[src/rtl/snn_seq_ctrl.sv]
// snn_seq_ctrl: host-side sequencer for the SNN core.
// Takes a run command, optionally streams weights, then feeds images word by
// word into the core, collects each classification and keeps a correct count.
module snn_seq_ctrl #(
    parameter int unsigned IMG_WORDS   = 25,
    parameter int unsigned WT_WORDS    = 64,
    parameter int unsigned TIMEOUT_CYC = 65535
) (
    input  logic        clk,
    input  logic        rst,

    input  logic        cmd_valid,
    output logic        cmd_ready,
    input  logic [1:0]  cmd_mode,
    input  logic [7:0]  cmd_label,
    input  logic [15:0] cmd_count,

    input  logic [31:0] img_data,
    input  logic        img_valid,
    output logic        img_ready,

    input  logic [31:0] wt_data,
    input  logic        wt_valid,
    output logic        wt_ready,

    output logic        core_start_main,
    output logic [1:0]  core_mode,
    output logic [7:0]  core_test_label,
    output logic [31:0] core_image_in,
    output logic [31:0] core_weight_in,
    output logic        core_valid_image,
    input  logic        core_ready,
    input  logic        core_start_core_img,
    input  logic        core_valid_all,
    input  logic [7:0]  core_image_label,

    output logic        res_valid,
    output logic [7:0]  res_label,
    output logic        res_match,
    output logic [15:0] res_index,
    output logic [15:0] correct_cnt,

    output logic        busy,
    output logic        done,
    output logic        err_timeout,
    output logic        err_mode
);

    localparam int unsigned MAX_WORDS = (IMG_WORDS > WT_WORDS) ? IMG_WORDS : WT_WORDS;
    localparam int unsigned WC_W      = $clog2(MAX_WORDS + 1);
    localparam int unsigned TC_W      = $clog2(TIMEOUT_CYC + 1);

    localparam logic [1:0] MODE_TEST     = 2'd1;
    localparam logic [1:0] MODE_CLASSIFY = 2'd2;
    localparam logic [1:0] MODE_RSVD     = 2'd3;

    typedef enum logic [2:0] {
        S_IDLE,
        S_START,
        S_WLOAD,
        S_WAIT_IMG,
        S_ILOAD,
        S_WAIT_RES,
        S_REPORT,
        S_FINISH
    } state_t;

    state_t            state_q;
    state_t            state_d;

    logic [1:0]        mode_q;
    logic [7:0]        label_q;
    logic [15:0]       count_q;
    logic [15:0]       img_cnt_q;
    logic [WC_W-1:0]   word_cnt_q;
    logic [TC_W-1:0]   tmo_cnt_q;
    logic [7:0]        res_label_q;
    logic              res_match_q;
    logic [15:0]       res_index_q;
    logic [15:0]       correct_cnt_q;
    logic              err_timeout_q;
    logic              err_mode_q;

    logic              accept;
    logic              wt_xfer;
    logic              img_xfer;
    logic              capture;
    logic              tmo_hit;
    logic              in_wait;
    logic              tmo_expired;
    logic              match_c;

    // The TIMEOUT_CYC-th consecutive idle cycle in a wait state is the last one
    assign tmo_expired = (tmo_cnt_q == TC_W'(TIMEOUT_CYC - 1));
    assign match_c     = (mode_q == MODE_TEST) && (core_image_label == label_q);

    // State register
    always_ff @(posedge clk or posedge rst) begin
        if (rst) begin
            state_q <= S_IDLE;
        end else begin
            state_q <= state_d;
        end
    end

    // Next-state decode, stream pass-through and control strobes
    always_comb begin
        state_d          = state_q;
        cmd_ready        = 1'b0;
        img_ready        = 1'b0;
        wt_ready         = 1'b0;
        core_valid_image = 1'b0;
        core_image_in    = 32'd0;
        core_weight_in   = 32'd0;
        core_start_main  = 1'b0;
        res_valid        = 1'b0;
        done             = 1'b0;
        busy             = 1'b1;
        accept           = 1'b0;
        wt_xfer          = 1'b0;
        img_xfer         = 1'b0;
        capture          = 1'b0;
        tmo_hit          = 1'b0;
        in_wait          = 1'b0;

        case (state_q)
            S_IDLE: begin
                busy      = 1'b0;
                cmd_ready = 1'b1;
                if (cmd_valid) begin
                    accept = 1'b1;
                    if ((cmd_count == 16'd0) || (cmd_mode == MODE_RSVD)) begin
                        state_d = S_FINISH;
                    end else begin
                        state_d = S_START;
                    end
                end
            end

            S_START: begin
                core_start_main = 1'b1;
                state_d = (mode_q == MODE_CLASSIFY) ? S_WLOAD : S_WAIT_IMG;
            end

            S_WLOAD: begin
                in_wait        = 1'b1;
                core_weight_in = wt_data;
                wt_ready       = core_ready;
                wt_xfer        = wt_valid && core_ready;
                if (wt_xfer) begin
                    if (word_cnt_q == WC_W'(WT_WORDS - 1)) begin
                        state_d = S_WAIT_IMG;
                    end
                end else if (tmo_expired) begin
                    tmo_hit = 1'b1;
                    state_d = S_FINISH;
                end
            end

            S_WAIT_IMG: begin
                in_wait = 1'b1;
                if (core_start_core_img) begin
                    state_d = S_ILOAD;
                end else if (tmo_expired) begin
                    tmo_hit = 1'b1;
                    state_d = S_FINISH;
                end
            end

            S_ILOAD: begin
                in_wait          = 1'b1;
                core_image_in    = img_data;
                img_ready        = core_ready;
                img_xfer         = img_valid && core_ready;
                core_valid_image = img_xfer;
                if (img_xfer) begin
                    if (word_cnt_q == WC_W'(IMG_WORDS - 1)) begin
                        state_d = S_WAIT_RES;
                    end
                end else if (tmo_expired) begin
                    tmo_hit = 1'b1;
                    state_d = S_FINISH;
                end
            end

            S_WAIT_RES: begin
                in_wait = 1'b1;
                // A result arriving on the expiry cycle still counts
                if (core_valid_all) begin
                    capture = 1'b1;
                    state_d = S_REPORT;
                end else if (tmo_expired) begin
                    tmo_hit = 1'b1;
                    state_d = S_FINISH;
                end
            end

            S_REPORT: begin
                res_valid = 1'b1;
                state_d = ((img_cnt_q + 16'd1) == count_q) ? S_FINISH : S_WAIT_IMG;
            end

            S_FINISH: begin
                done    = 1'b1;
                state_d = S_IDLE;
            end

            default: begin
                state_d = S_IDLE;
            end
        endcase
    end

    // Word and timeout counters; both restart on any state change
    always_ff @(posedge clk or posedge rst) begin
        if (rst) begin
            word_cnt_q <= '0;
            tmo_cnt_q  <= '0;
        end else begin
            if (state_d != state_q) begin
                word_cnt_q <= '0;
            end else if (wt_xfer || img_xfer) begin
                word_cnt_q <= word_cnt_q + WC_W'(1);
            end

            if ((state_d != state_q) || wt_xfer || img_xfer) begin
                tmo_cnt_q <= '0;
            end else if (in_wait) begin
                tmo_cnt_q <= tmo_cnt_q + TC_W'(1);
            end
        end
    end

    // Command latch, result capture, run statistics and sticky errors
    always_ff @(posedge clk or posedge rst) begin
        if (rst) begin
            mode_q        <= 2'd0;
            label_q       <= 8'd0;
            count_q       <= 16'd0;
            img_cnt_q     <= 16'd0;
            res_label_q   <= 8'd0;
            res_match_q   <= 1'b0;
            res_index_q   <= 16'd0;
            correct_cnt_q <= 16'd0;
            err_timeout_q <= 1'b0;
            err_mode_q    <= 1'b0;
        end else begin
            if (accept) begin
                mode_q        <= cmd_mode;
                label_q       <= cmd_label;
                count_q       <= cmd_count;
                img_cnt_q     <= 16'd0;
                correct_cnt_q <= 16'd0;
                err_timeout_q <= 1'b0;
                err_mode_q    <= (cmd_mode == MODE_RSVD);
            end

            if (tmo_hit) begin
                err_timeout_q <= 1'b1;
            end

            if (capture) begin
                res_label_q <= core_image_label;
                res_match_q <= match_c;
                res_index_q <= img_cnt_q;
                if (match_c && (correct_cnt_q != 16'hFFFF)) begin
                    correct_cnt_q <= correct_cnt_q + 16'd1;
                end
            end

            if (state_q == S_REPORT) begin
                img_cnt_q <= img_cnt_q + 16'd1;
            end
        end
    end

    assign core_mode       = mode_q;
    assign core_test_label = label_q;
    assign res_label       = res_label_q;
    assign res_match       = res_match_q;
    assign res_index       = res_index_q;
    assign correct_cnt     = correct_cnt_q;
    assign err_timeout     = err_timeout_q;
    assign err_mode        = err_mode_q;

endmodule

[config.mk]
export PLATFORM = asap7
export DESIGN_NAME = snn_seq_ctrl
export DESIGN_NICKNAME = d
export VERILOG_FILES = /design/src/rtl/snn_seq_ctrl.sv
export SDC_FILE = /design/constraint.sdc
export NUM_CORES = 1
export LEC_CHECK = 0
export BUFFER_PORTS_ARGS = -buffer_cell BUFx2_ASAP7_75t_R
export CAP_MARGIN = 20
export CORE_MARGIN = 1.5
export CORE_UTILIZATION = 56
export CORNER = BC
export CTS_CLUSTER_DIAMETER = 10
export DETAILED_ROUTE_END_ITERATION = 12
export PLACE_DENSITY_LB_ADDON = 0.08
export SLEW_MARGIN = 20
export SYNTH_ARGS = -nofsm -noshare
export SYNTH_HDL_FRONTEND = slang
export SYNTH_SLANG_ARGS = --single-unit
export TNS_END_PERCENT = 50
[constraint.sdc]
# times in ps, capacitances in fF
create_clock -name clk -period 740 [get_ports clk]
set_input_delay 148 -clock clk [delete_from_list [all_inputs] [get_ports clk]]
set_output_delay 148 -clock clk [all_outputs]
set_load 10 [all_outputs]
[asap7_excerpts/config.mk]
# From asap7/config.mk (excerpt)
# A value set with ?= is a default, which the design's own settings replace.
export DONT_USE_CELLS          = *x1p*_ASAP7* *xp*_ASAP7*
export DONT_USE_CELLS          += SDF* ICG*
export MIN_ROUTING_LAYER       ?= M2
export MIN_CLK_ROUTING_LAYER   ?= M4
export MAX_ROUTING_LAYER       ?= M7
[asap7_excerpts/tech.lef]
# From asap7/lef/asap7_tech_1x_201209.lef (excerpt)
LAYER M1
  TYPE ROUTING ;
  DIRECTION VERTICAL ;
  PITCH 0.036 ;
  WIDTH 0.018 ;
END M1
LAYER M2
  TYPE ROUTING ;
  DIRECTION HORIZONTAL ;
  WIDTH 0.018 ;
  PITCH 0.045 0.036 ;
END M2
LAYER M3
  TYPE ROUTING ;
  DIRECTION VERTICAL ;
  PITCH 0.036 ;
  WIDTH 0.018 ;
END M3
LAYER M4
  TYPE ROUTING ;
  DIRECTION HORIZONTAL ;
  PITCH 0.048 ;
  WIDTH 0.024 ;
END M4
LAYER M5
  TYPE ROUTING ;
  DIRECTION VERTICAL ;
  PITCH 0.048 ;
  WIDTH 0.024 ;
END M5
LAYER M6
  TYPE ROUTING ;
  DIRECTION HORIZONTAL ;
  PITCH 0.064 ;
  WIDTH 0.032 ;
END M6
LAYER M7
  TYPE ROUTING ;
  DIRECTION VERTICAL ;
  PITCH 0.064 ;
  WIDTH 0.032 ;
  TYPE ROUTING ;
  DIRECTION VERTICAL ;
END M7
# From asap7/lef/asap7sc7p5t_28_R_1x_220121a.lef (excerpt)
SITE asap7sc7p5t
  CLASS CORE ;
  SIZE 0.054 BY 0.270 ;
END asap7sc7p5t
[asap7_excerpts/setRC.tcl]
# From asap7/setRC.tcl (excerpt)
# kohm/um and fF/um, for estimates until the routed wires are extracted.
set_layer_rc -layer M2 -resistance 4.62311E-02 -capacitance 1.84542E-01
set_layer_rc -layer M3 -resistance 3.63251E-02 -capacitance 1.53955E-01
set_layer_rc -layer M4 -resistance 2.03083E-02 -capacitance 1.89434E-01
set_layer_rc -layer M5 -resistance 1.93005E-02 -capacitance 1.71593E-01
set_layer_rc -layer M6 -resistance 1.18619E-02 -capacitance 1.76146E-01
set_layer_rc -layer M7 -resistance 1.25311E-02 -capacitance 1.47030E-01
set_wire_rc -signal -resistance 3.23151E-02 -capacitance 1.73323E-01
set_wire_rc -clock -resistance 5.13971E-02 -capacitance 1.44549E-01
[asap7_excerpts/cells.lib]
/* Parts of the Liberty data used for synthesis and timing (excerpt, values as in the source). It
   holds, for a selection of cell families, the type with the most total area after synthesis of run
   1. Some cells of the worst setup path after synthesis of run 1 are included. Some of that path's
   arcs have their delay table, with only the index points near the path's slews and loads. The
   other tables are samples, cut to their first index points. Units and nominal conditions, the same
   in each file, are given once. Everything else is left out. */
/* asap7/lib/NLDM/asap7sc7p5t_OA_RVT_FF_nldm_211120.lib.gz */
library (asap7sc7p5t_OA_RVT_FF_nldm_211120) {
  delay_model : table_lookup;
  capacitive_load_unit (1,ff);
  leakage_power_unit : "1pW";
  time_unit : "1ps";
  voltage_unit : "1V";
  input_threshold_pct_fall : 50;
  input_threshold_pct_rise : 50;
  nom_temperature : 0;
  nom_voltage : 0.77;
  output_threshold_pct_fall : 50;
  output_threshold_pct_rise : 50;
  slew_lower_threshold_pct_fall : 10;
  slew_lower_threshold_pct_rise : 10;
  slew_upper_threshold_pct_fall : 90;
  slew_upper_threshold_pct_rise : 90;
  operating_conditions (PVT_0P77V_0C) {
    process : 1;
    temperature : 0;
    voltage : 0.77;
  }
  cell (OA21x2_ASAP7_75t_R) {
    area : 0.10206;
    leakage_power () {
      value : 118.393;
    }
    pin (Y) {
      direction : output;
      function : "(A1 * B) + (A2 * B)";
    }
    pin (A1) {
      direction : input;
      capacitance : 0.618357;
    }
    pin (A2) {
      direction : input;
      capacitance : 0.64849;
    }
    pin (B) {
      direction : input;
      capacitance : 0.636321;
    }
  }
}
/* asap7/lib/NLDM/asap7sc7p5t_SIMPLE_RVT_FF_nldm_211120.lib.gz */
library (asap7sc7p5t_SIMPLE_RVT_FF_nldm_250407) {
  lu_table_template (delay_template_7x7) {
    variable_1 : input_net_transition;
    variable_2 : total_output_net_capacitance;
  }
  power_lut_template (power_template_7x7) {
    variable_1 : input_transition_time;
    variable_2 : total_output_net_capacitance;
  }
  cell (AND2x2_ASAP7_75t_R) {
    area : 0.08748;
    cell_leakage_power : 91.3895;
    leakage_power () {
      value : 91.3895;
    }
    pin (Y) {
      direction : output;
      function : "(A * B)";
      internal_power () {
        related_pin : "B";
        rise_power (power_template_7x7) {
          index_1 ("5, 10");
          index_2 ("1.44, 2.88, 5.76");
          values ( \
            "0.577474, 0.596758, 0.615319", \
            "0.568742, 0.585598, 0.606037" \
          );
        }
      }
    }
    pin (A) {
      direction : input;
      capacitance : 0.565527;
    }
    pin (B) {
      direction : input;
      capacitance : 0.577011;
    }
  }
  cell (AND5x2_ASAP7_75t_R) {
    area : 0.2916;
    pin (Y) {
      direction : output;
      function : "(A * B * C * D * E)";
      timing () {
        related_pin : "E";
        timing_sense : positive_unate;
        timing_type : combinational;
        cell_rise (delay_template_7x7) {
          index_1 ("5, 10");
          index_2 ("5.76, 11.52, 23.04");
          values ( \
            "35.9003, 44.987, 61.1572", \
            "36.7176, 45.8078, 61.9676" \
          );
        }
      }
    }
    pin (A) {
      direction : input;
      capacitance : 1.08663;
    }
    pin (B) {
      direction : input;
      capacitance : 1.0386;
    }
    pin (C) {
      direction : input;
      capacitance : 1.07039;
    }
    pin (D) {
      direction : input;
      capacitance : 1.03709;
    }
    pin (E) {
      direction : input;
      capacitance : 1.02537;
    }
  }
  cell (XNOR2x2_ASAP7_75t_R) {
    area : 0.16038;
    cell_leakage_power : 154.365;
    leakage_power () {
      value : 154.365;
    }
    pin (Y) {
      direction : output;
      function : "(A * B) + (!A * !B)";
    }
    pin (A) {
      direction : input;
      capacitance : 1.08224;
    }
    pin (B) {
      direction : input;
      capacitance : 1.01434;
    }
  }
}
/* asap7/lib/NLDM/asap7sc7p5t_SEQ_RVT_FF_nldm_220123.lib */
library (asap7sc7p5t_SEQ_RVT_FF_nldm_220123) {
  power_lut_template (passive_power_template_7x1) {
    variable_1 : input_transition_time;
  }
  cell (DFFASRHQNx1_ASAP7_75t_R) {
    area : 0.37908;
    leakage_power () {
      value : 190.671;
    }
    pin (QN) {
      direction : output;
      function : "IQN";
    }
    pin (CLK) {
      direction : input;
      capacitance : 0.503152;
      internal_power () {
        when : "(!D * !RESETN * !SETN * !QN)";
        rise_power (passive_power_template_7x1) {
          index_1 ("5, 10");
          values ( \
            "0.3345, 0.32966" \
          );
        }
      }
    }
    pin (D) {
      direction : input;
      capacitance : 0.623429;
    }
    pin (RESETN) {
      direction : input;
      capacitance : 0.802909;
    }
    pin (SETN) {
      direction : input;
      capacitance : 1.16446;
    }
    ff (IQN,IQNN) {
      clear : "!SETN";
      clocked_on : "CLK";
      next_state : "!D";
      preset : "!RESETN";
    }
  }
}
# == The excerpt's cells in the synthesized netlist of run 1 ==
# synth_cells_by_type
cell_type,n,total_area_um2
DFFASRHQNx1,111,42.078
AND2x2,77,6.736
OA21x2,64,6.532
XNOR2x2,30,4.811
AND5x2,3,0.875
types not in the excerpt (37),444,40.270
total,729,101.302

# == Cell delays on the worst setup path before layout of run 1 ==
# OpenSTA, ideal clock, no wires.
# synth_path_start
path_type,input -> output
input_arrival_ps,148.0
# synth_arcs
cell_type,pins,edges,in_slew_ps,load_cap_fF,cell_delay_ps
AND5x2,E -> Y,rise -> rise,0.0,11.52,44.2
# synth_capture
arrival_ps,192.2
required_time_ps,592.0
setup_slack_ps,399.8

==> results of run 1 <==
-- critical path, stage by stage, from the launching register on --
cell and delay [ps]:
DFFASRHQNx1 77, INVx1 31, OR3x1 55, INVx1 69
BUFx2 41
-- flip-flops by register name (all words and copies together), names as in the netlist --
| name | cells |
|---|---|
| res_match | 1 |
| err_mode | 1 |
| core_test_label | 8 |
| core_mode | 2 |
| img_cnt_q | 16 |
| res_index | 16 |
| count_q | 16 |
| err_timeout | 1 |
| word_cnt_q | 7 |
| res_label | 8 |
| tmo_cnt_q | 16 |
| correct_cnt | 16 |
| state_q | 3 |
-- routing by layer --
layer | vias to the layer above | wire length [um] | track usage [%]
M3 | 574 | 1120 | 20.3
M7 | - | 0 | 0
M2 | 4177 | 847 | 24.7
M4 | 183 | 246 | 2.59
M1 | 2938 | - | -
M6 | 0 | 0 | 0
M5 | 0 | 159 | 4.20
-- cells by family (layout without fill, tap and decap cells) --
logic type / after synthesis / count (layout) / share of synthesized area (%)
xor+xnor: 51 / 51 / 8.09
flops: 111 / 111 / 41.5
other cells: 1 / 111 / 0.0432
buf+inv: 129 / 327 / 7.35
compound gates: 146 / 146 / 15.6
simple gates: 291 / 291 / 27.4
-- metrics by stage --
step / setup slack, ps / cell area, um^2
2_1_floorplan: 387 / 106
3_3_place_gp: 323 / 122
3_5_place_dp: 318 / 122
4_1_cts: 260 / 124
5_1_grt: 248 / 124
6_report: 256 / 124
-- power groups by stage --
stage | Combinational (mW) | Sequential (mW) | Clock [mW]
6_report | 0.760 | 0.329 | 0.121
5_1_grt | 0.784 | 0.334 | 0.128
4_1_cts | 0.762 | 0.329 | 0.123
3_5_place_dp | 0.760 | 0.335 | 0
3_3_place_gp | 0.757 | 0.335 | 0
2_1_floorplan | 0.671 | 0.312 | 0
-- path summary, 6_finish.rpt --
check                                            to  slack, ps  cells past startpoint
setup / recovery                          res_valid        256                      4
hold / removal                 err_mode$_DFFE_PP0P_         40                      1
setup reg to reg           tmo_cnt_q[0]$_DFFE_PP0P_        362                      6
hold reg to reg                err_mode$_DFFE_PP0P_         40                      1
max in group asynchronous  tmo_cnt_q[1]$_DFFE_PP0P_        479                      3
min in group asynchronous  res_label[3]$_DFFE_PP0P_        131                      2
-- synth_stat cells (4+ instances only) --
library cell and instances:
XNOR2x2 30, AOI21x1 4, BUFx2 41, AND5x1 17, OR5x1 11, NAND2x1 47, OA211x2 10, OAI21x1 23
XOR2x2 20, OR2x2 29, AO21x1 31, BUFx3 6, NOR2x1 18, AND4x1 14, OR4x1 18, AND2x2 77
OR3x1 34, INVx1 78, OA21x2 64, DFFASRHQNx1 111, AND3x1 15
-- area by class of cell --
cell class,instances,share of cell area (%)
Tap cell,98,2.31
Clock buffer,14,1.20
Tie cell,111,3.93
Sequential cell,111,34.0
Multi-Input combinational cell,488,41.8
Timing Repair Buffer,232,13.7
Inverter,79,2.84
Clock inverter,2,0.142
==> results.cfg, run 1 <==
[placement]
io_buffer_count = 230
gp_congestion = 0.623
hpwlAfterDp_um = 1880
place_inst = 1119

[sta]
finalHoldViolCount = 0
rsz0062_at_grt = false
tightest_slew_ps = 216
drv_slew = 0
fmax_mhz = 2070
setup_viol = 0
finalCritPeriodShare_pct = 65.3
relSlewSlack_pct = 32.6
fin_setup_tns_ps = 0
fin_skew_ps = 4.44
fin_hold_ws_ps = 39.7
fin_crit_ps = 484

[layout]
multiInputGateArea_um2 = 51.7
area_growth_pct = 22.0
utilization_pct = 69.8
ff_latch_area_um2 = 42.1
nets = 1138
final_cell_mix = BUFx2, DFFASRHQNx1, TIEHIx1
stdcell_count = 1135
antenna_cells = 0
fillers = 1004
drive_gt1_share_pct = 47.7
final_common_cell = BUFx2

[critical_path]
arrival_ps = 336
required_ps = 592
critPathLaunchType = register
cp-startpoint = state_q[0]$_DFF_PP0_
r2r_start = state_q[0]$_DFF_PP0_
critPathMaxFanout = 21
end_kind = primary output
critPathKind = reg -> out

[yosys]
yosysTopAreaCell = DFFASRHQNx1
synth.avg_cell_area_um2 = 0.139
syn_inst = 729
synthFlopType = DFFASRHQNx1
synth_cell_types = 42
ys_async_sr_fraction_pct = 100
yosys_warnings = 1
syn_area_um2 = 101
ys_seq_elements = 111
ys_seq_area_share_pct = 41.5
synth.top_cell.area_share_pct = 41.5
synthTopCellsByArea = DFFASRHQNx1, AND2x2, OA21x2

[detailed_routing]
avgRoutedWirePerCell_um = 2.09
vias = 7872
route.detailed.drc = 0
dr.first_iter.drc_count = 161
dr.pass1.iters = 4
routed_via_density = 6.94
detail_route.wirelength_um = 2380
antenna_left = 0

[flow_run]
maxCapViolCount = 0

[power_and_ir_drop]
p_sw_mw = 0.599
p_sw_share_pct = 49.5
p_int_mw = 0.612
leakage_nw = 66.2
p_comb_share_pct = 62.8
power_density_nw_per_um2 = 9790
power.total_mw = 1.21
pwr-share-clk_pct = 10.0
sequentialPowerShare_pct = 27.2
peakVddDrop_uv = 2500

[global_routing]
grt_pass1_wl_um = 3640
gr-usage-all-layers_pct = 10.5
grt_pass1_vias = 6899
overflow = 0
grt_start_max_net_pins = 64

[clock_network]
clk_pin_slew_worst_paths_ps = 25
ctsResizeCount = 0
cts_tree = done
post-cts-setup-buffers = 0
cts-root-buf = BUFx4
hold_buffers = 0
h-tree-depth = 3
clk_latency_ps = 51
cts.sinks = 111
clk_path_buf_depth = 2
numCtsBuffers = 9

[floorplanning]
die_h_um = 16.4
rows = 49
dieArea_um2 = 271
core_area_um2 = 177
die_w_um = 16.4
io_pins = 231
initial_core_util_pct = 57.2

[worst_hold_path]
hold_start = err_mode$_DFFE_PP0P_
hold_path_class = reg -> reg

[run_status]
status = finished clean
Power figures use the tool's default switching activity.
==> inputs of run 2 (changes only) <==
--- a/config.mk
+++ b/config.mk
@@ -8,7 +8,7 @@
 export BUFFER_PORTS_ARGS = -buffer_cell BUFx2_ASAP7_75t_R
 export CAP_MARGIN = 20
 export CORE_MARGIN = 1.5
-export CORE_UTILIZATION = 56
+export CORE_UTILIZATION = 49
 export CORNER = BC
 export CTS_CLUSTER_DIAMETER = 10
 export DETAILED_ROUTE_END_ITERATION = 12
==> constraint.sdc (replaced) <==
# times in ps, capacitances in fF
create_clock -name clk -period 429 [get_ports clk]
set_input_delay 85.8 -clock clk [delete_from_list [all_inputs] [get_ports clk]]
set_output_delay 85.8 -clock clk [all_outputs]
set_load 10 [all_outputs]
==> results.cfg, run 2 (synthesized netlist as in run 1, its figures left out) <==
[run_status]
status = finished clean

[sta]
finalHoldViolCount = 0
relSlewSlack_pct = 43.5
fin_setup_tns_ps = 0
fmax_mhz = 2540
rsz0062_at_grt = false
drv_slew = 0
tightest_slew_ps = 181
fin_crit_ps = 393
fin_skew_ps = 4.49
setup_viol = 0
finalCritPeriodShare_pct = 91.7

[critical_path]
critPathKind = reg -> out
critPathMaxStageDelay_ps = 77
critPathLaunchType = register
critPathMaxFanout = 20
path_cells = INVx1 -> OR3x1 -> INVx1 -> BUFx3 -> BUFx2
arrival_ps = 307
r2r_start = state_q[1]$_DFF_PP0_
reg2reg_to = tmo_cnt_q[13]$_DFFE_PP0P_
reg2reg_slack_ps = 105
crit_path_frequent_cell = INVx1
end_kind = primary output
r2r_cells = 7
cp_top_family = buffers and inverters
required_ps = 343
cp-startpoint = state_q[0]$_DFF_PP0_
critPathBufInv = 4
crit_slowest_cell = DFFASRHQNx1

[floorplanning]
io_pins = 231
die_w_um = 17.4
die_h_um = 17.4
initial_core_util_pct = 50.2
dieArea_um2 = 302
rows = 52
core_area_um2 = 202

[layout]
final_cell_mix = BUFx2, DFFASRHQNx1, TIEHIx1
antenna_cells = 0
area_growth_pct = 23.2
utilization_pct = 61.9
final_cell_area_um2 = 125
drive_gt1_share_pct = 48.1
nets = 1146
final_common_cell = BUFx2

[worst_hold_path]
hold_start = err_mode$_DFFE_PP0P_
holdPathEnd = err_mode$_DFFE_PP0P_
hold_path_class = reg -> reg
worstHoldPathCells = 1

[placement]
place_area_um2 = 123
gp_congestion = 0.605
hpwlAfterDp_um = 1960
io_buffer_count = 230

[clock_network]
clk_path_buf_depth = 2
post-cts-setup-buffers = 0
cts_tree = done
hold_buffers = 0
cts-root-buf = BUFx4
ctsResizeCount = 0
clk_latency_ps = 53
h-tree-depth = 3
numCtsBuffers = 9
clk_pin_slew_worst_paths_ps = 24
cts.sinks = 111

[detailed_routing]
drt-m2-wl_um = 916
route.detailed.drc = 0
dr.pass1.iters = 4
dr.first_iter.drc_count = 179
antenna_left = 0
vias = 7897
detail_route.wirelength_um = 2500
dr_wl_m4_um = 255
avgRoutedWirePerCell_um = 2.17
wl_m3_um = 1170
routed_via_density = 6.87

[flow_run]
maxCapViolCount = 0

[global_routing]
grt_pass1_wl_um = 3810
gr-usage-all-layers_pct = 9.76
grt_pass1_vias = 7115
grt_start_max_net_pins = 52
overflow = 0

[power_and_ir_drop]
power_density_nw_per_um2 = 16800
leakage_nw = 67.1
peakVddDrop_uv = 4980
power.total_mw = 2.10
run 2: worst reg2reg max path, stage by stage (launching register included):
cell and delay, ps:
DFFASRHQNx1 82, BUFx3 31, AND4x1 30, NAND3x1 15, OA21x2 21, OA211x2 30
XNOR2x1 51, AND5x1 50
run 2: through the flow:
stage	setup WS (ps)	hold slack [ps]	instances
floorplan	138	37.0	839
global placement	102	38.3	1133
detailed placement	94.7	38.7	1133
CTS	35.7	39.0	1149
global route	23.8	40.9	1149
finish	35.7	38.8	1149
run 2: routing by layer:
| metal | vias to the layer above | GRT usage, % | share of wire (%) |
|---|---|---|---|
| M1 | 2955 | - | - |
| M2 | 4168 | 22.8 | 37 |
| M5 | 2 | 3.64 | 6.2 |
| M4 | 194 | 3.15 | 10 |
| M6 | 0 | 0 | 0 |
| M3 | 578 | 18.4 | 47 |
| M7 | - | 0 | 0 |
run 2: how the worst max path moves through the flow:
stage / cells after the start / to / slack (ps)
6_report: 5 / res_valid / 36
2_1_floorplan: 1 / core_mode[0]$_DFFE_PP0P_ / 138
5_1_grt: 5 / res_valid / 24
3_3_place_gp: 5 / res_valid / 102
4_1_cts: 5 / res_valid / 36
3_5_place_dp: 5 / res_valid / 95
run 2: report_power, final:
part           total (mW)  internal, mW  switching [mW]  leakage, nW
clock               0.217        0.0781           0.139         1.33
combinational        1.32         0.514           0.804         53.6
sequential          0.564         0.458           0.106         12.2
total                2.10          1.05            1.05         67.1
run 2: layout make-up:
type	instances	area, um^2
clock inverter	5	0.685
fill	1160	76.9
inverter	79	3.51
tap	104	3.03
clock buffer	11	1.22
tie	111	4.86
sequential	111	42.1
timing repair buffer	240	17.7
multi-input combinational	488	51.7
==> inputs of run 3 (changes only) <==
--- a/config.mk
+++ b/config.mk
@@ -7,8 +7,9 @@
 export LEC_CHECK = 0
 export BUFFER_PORTS_ARGS = -buffer_cell BUFx2_ASAP7_75t_R
 export CAP_MARGIN = 20
+export CORE_ASPECT_RATIO = 0.75
 export CORE_MARGIN = 1.5
-export CORE_UTILIZATION = 49
+export CORE_UTILIZATION = 30
 export CORNER = BC
 export CTS_CLUSTER_DIAMETER = 10
 export DETAILED_ROUTE_END_ITERATION = 12
==> results.cfg, run 3 (synthesized netlist as in run 1, its figures left out) <==
[run_status]
status = finished clean

[critical_path]
critPathMaxFanout = 33
critPathKind = reg -> out
r2r_cells = 6
required_ps = 343
arrival_ps = 301
r2r_start = state_q[2]$_DFF_PP0_
cp-startpoint = state_q[2]$_DFF_PP0_
critPathLaunchType = register
end_kind = primary output

[flow_run]
maxCapViolCount = 0

[sta]
drv_slew = 0
finalCritPeriodShare_pct = 90.2
relSlewSlack_pct = 53.3
finalHoldViolCount = 0
fin_crit_ps = 387
fin_skew_ps = 4.22
rsz0062_at_grt = false
fmax_mhz = 2590
tightest_slew_ps = 150
setup_viol = 0
fin_setup_tns_ps = 0

[placement]
place_inst = 1147
place_area_um2 = 123
gp_congestion = 0.558
io_buffer_count = 230
hpwlAfterDp_um = 2120

[clock_network]
ctsResizeCount = 0
clk_pin_slew_worst_paths_ps = 24
clk_latency_ps = 52
clk_path_buf_depth = 2
numCtsBuffers = 9
h-tree-depth = 3
hold_buffers = 0
cts-root-buf = BUFx4
post-cts-setup-buffers = 0
cts_tree = done
cts.sinks = 111

[global_routing]
grt_pass1_wl_um = 4150
overflow = 0
grt_start_max_net_pins = 53
gr-usage-all-layers_pct = 7.11
grt_pass1_vias = 7138

[floorplanning]
die_w_um = 24.2
die_h_um = 18.9
io_pins = 231
initial_core_util_pct = 30.6
rows = 58
dieArea_um2 = 458
core_area_um2 = 331

[layout]
nets = 1148
stdcell_count = 1163
fillers = 1730
final_cell_mix = BUFx2, DFFASRHQNx1, TIEHIx1
drive_gt1_share_pct = 48.2
area_growth_pct = 23.6
final_common_cell = BUFx2
final_cell_area_um2 = 125
antenna_cells = 0

[detailed_routing]
vias = 7838
dr.first_iter.drc_count = 157
dr_wl_m4_um = 181
detail_route.wirelength_um = 2770
drt-m2-wl_um = 1150
route.detailed.drc = 0
avgRoutedWirePerCell_um = 2.38
wl_m3_um = 1240
dr.pass1.iters = 3
antenna_left = 0
routed_via_density = 6.74

[worst_hold_path]
worstHoldPathCells = 1
hold_start = err_mode$_DFFE_PP0P_
hold_path_class = reg -> reg

[power_and_ir_drop]
power_density_nw_per_um2 = 16900
leakage_nw = 67.3
peakVddDrop_uv = 5750
==> run 3: changes by cell type in the layout (fill, tap and decap cells not counted) <==
cell and change:
BUFx3 +2, BUFx8 +1, CKINVDCx5p33 -1, INVx3 +1, INVx5 -1
==> run 3: worst max-delay path, stage by stage (launching register included) <==
cell	delay [ps]
DFFASRHQNx1	77
NAND2x1	34
NOR2x1	64
AND2x2	35
BUFx2	26
==> run 3: path summary, 6_finish.rpt <==
| kind | to | slack [ps] |
|---|---|---|
| max | core_weight_in[5] | 42 |
| min | err_mode$_DFFE_PP0P_ | 39 |
| max reg2reg | tmo_cnt_q[2]$_DFFE_PP0P_ | 120 |
| min reg2reg | err_mode$_DFFE_PP0P_ | 39 |
| max in group asynchronous | res_index[5]$_DFFE_PP0P_ | 288 |
| min in group asynchronous | correct_cnt[8]$_DFF_PP0_ | 58 |
==> run 3: final cells by class <==
| class | instances | area, um^2 | area share (%) |
|---|---|---|---|
| clock buffers | 12 | 1.40 | 1.12 |
| clock inverters | 4 | 0.335 | 0.268 |
| inverters | 79 | 3.51 | 2.81 |
| multi-input cells | 488 | 51.7 | 41.3 |
| flip-flops and latches | 111 | 42.1 | 33.6 |
| well taps | 116 | 3.38 | 2.70 |
| tie cells | 111 | 4.86 | 3.88 |
| repair buffers | 242 | 17.9 | 14.3 |
==> run 3: per-layer routing <==
metal | GRT usage [%] | up-vias | share of wire, %
M1 | - | 2960 | -
M2 | 16.9 | 4271 | 41
M3 | 12.9 | 406 | 45
M4 | 2.22 | 201 | 6.5
M5 | 3.12 | 0 | 7.0
M6 | 0 | 0 | 0
M7 | 0 | - | 0
==> run 3: through the flow <==
| stage | setup slack [ps] | total power, mW | util [%] | hold slack, ps |
|---|---|---|---|---|
| after global placement | 102 | 1.91 | 37.2 | 38.4 |
| final | 42.2 | 2.11 | 37.8 | 38.6 |
| after detailed placement | 101 | 1.91 | 37.2 | 38.5 |
| after global routing | 29.4 | 2.18 | 37.8 | 40.1 |
| after CTS | 44.2 | 2.13 | 37.8 | 38.9 |
| after floorplan | 138 | 1.70 | - | 37.0 |
==> run 3: power breakdown <==
| group | switching (mW) | internal [mW] | total (mW) |
|---|---|---|---|
| Combinational | 0.827 | 0.516 | 1.34 |
| Clock | 0.135 | 0.0855 | 0.220 |
| Sequential | 0.0895 | 0.458 | 0.548 |
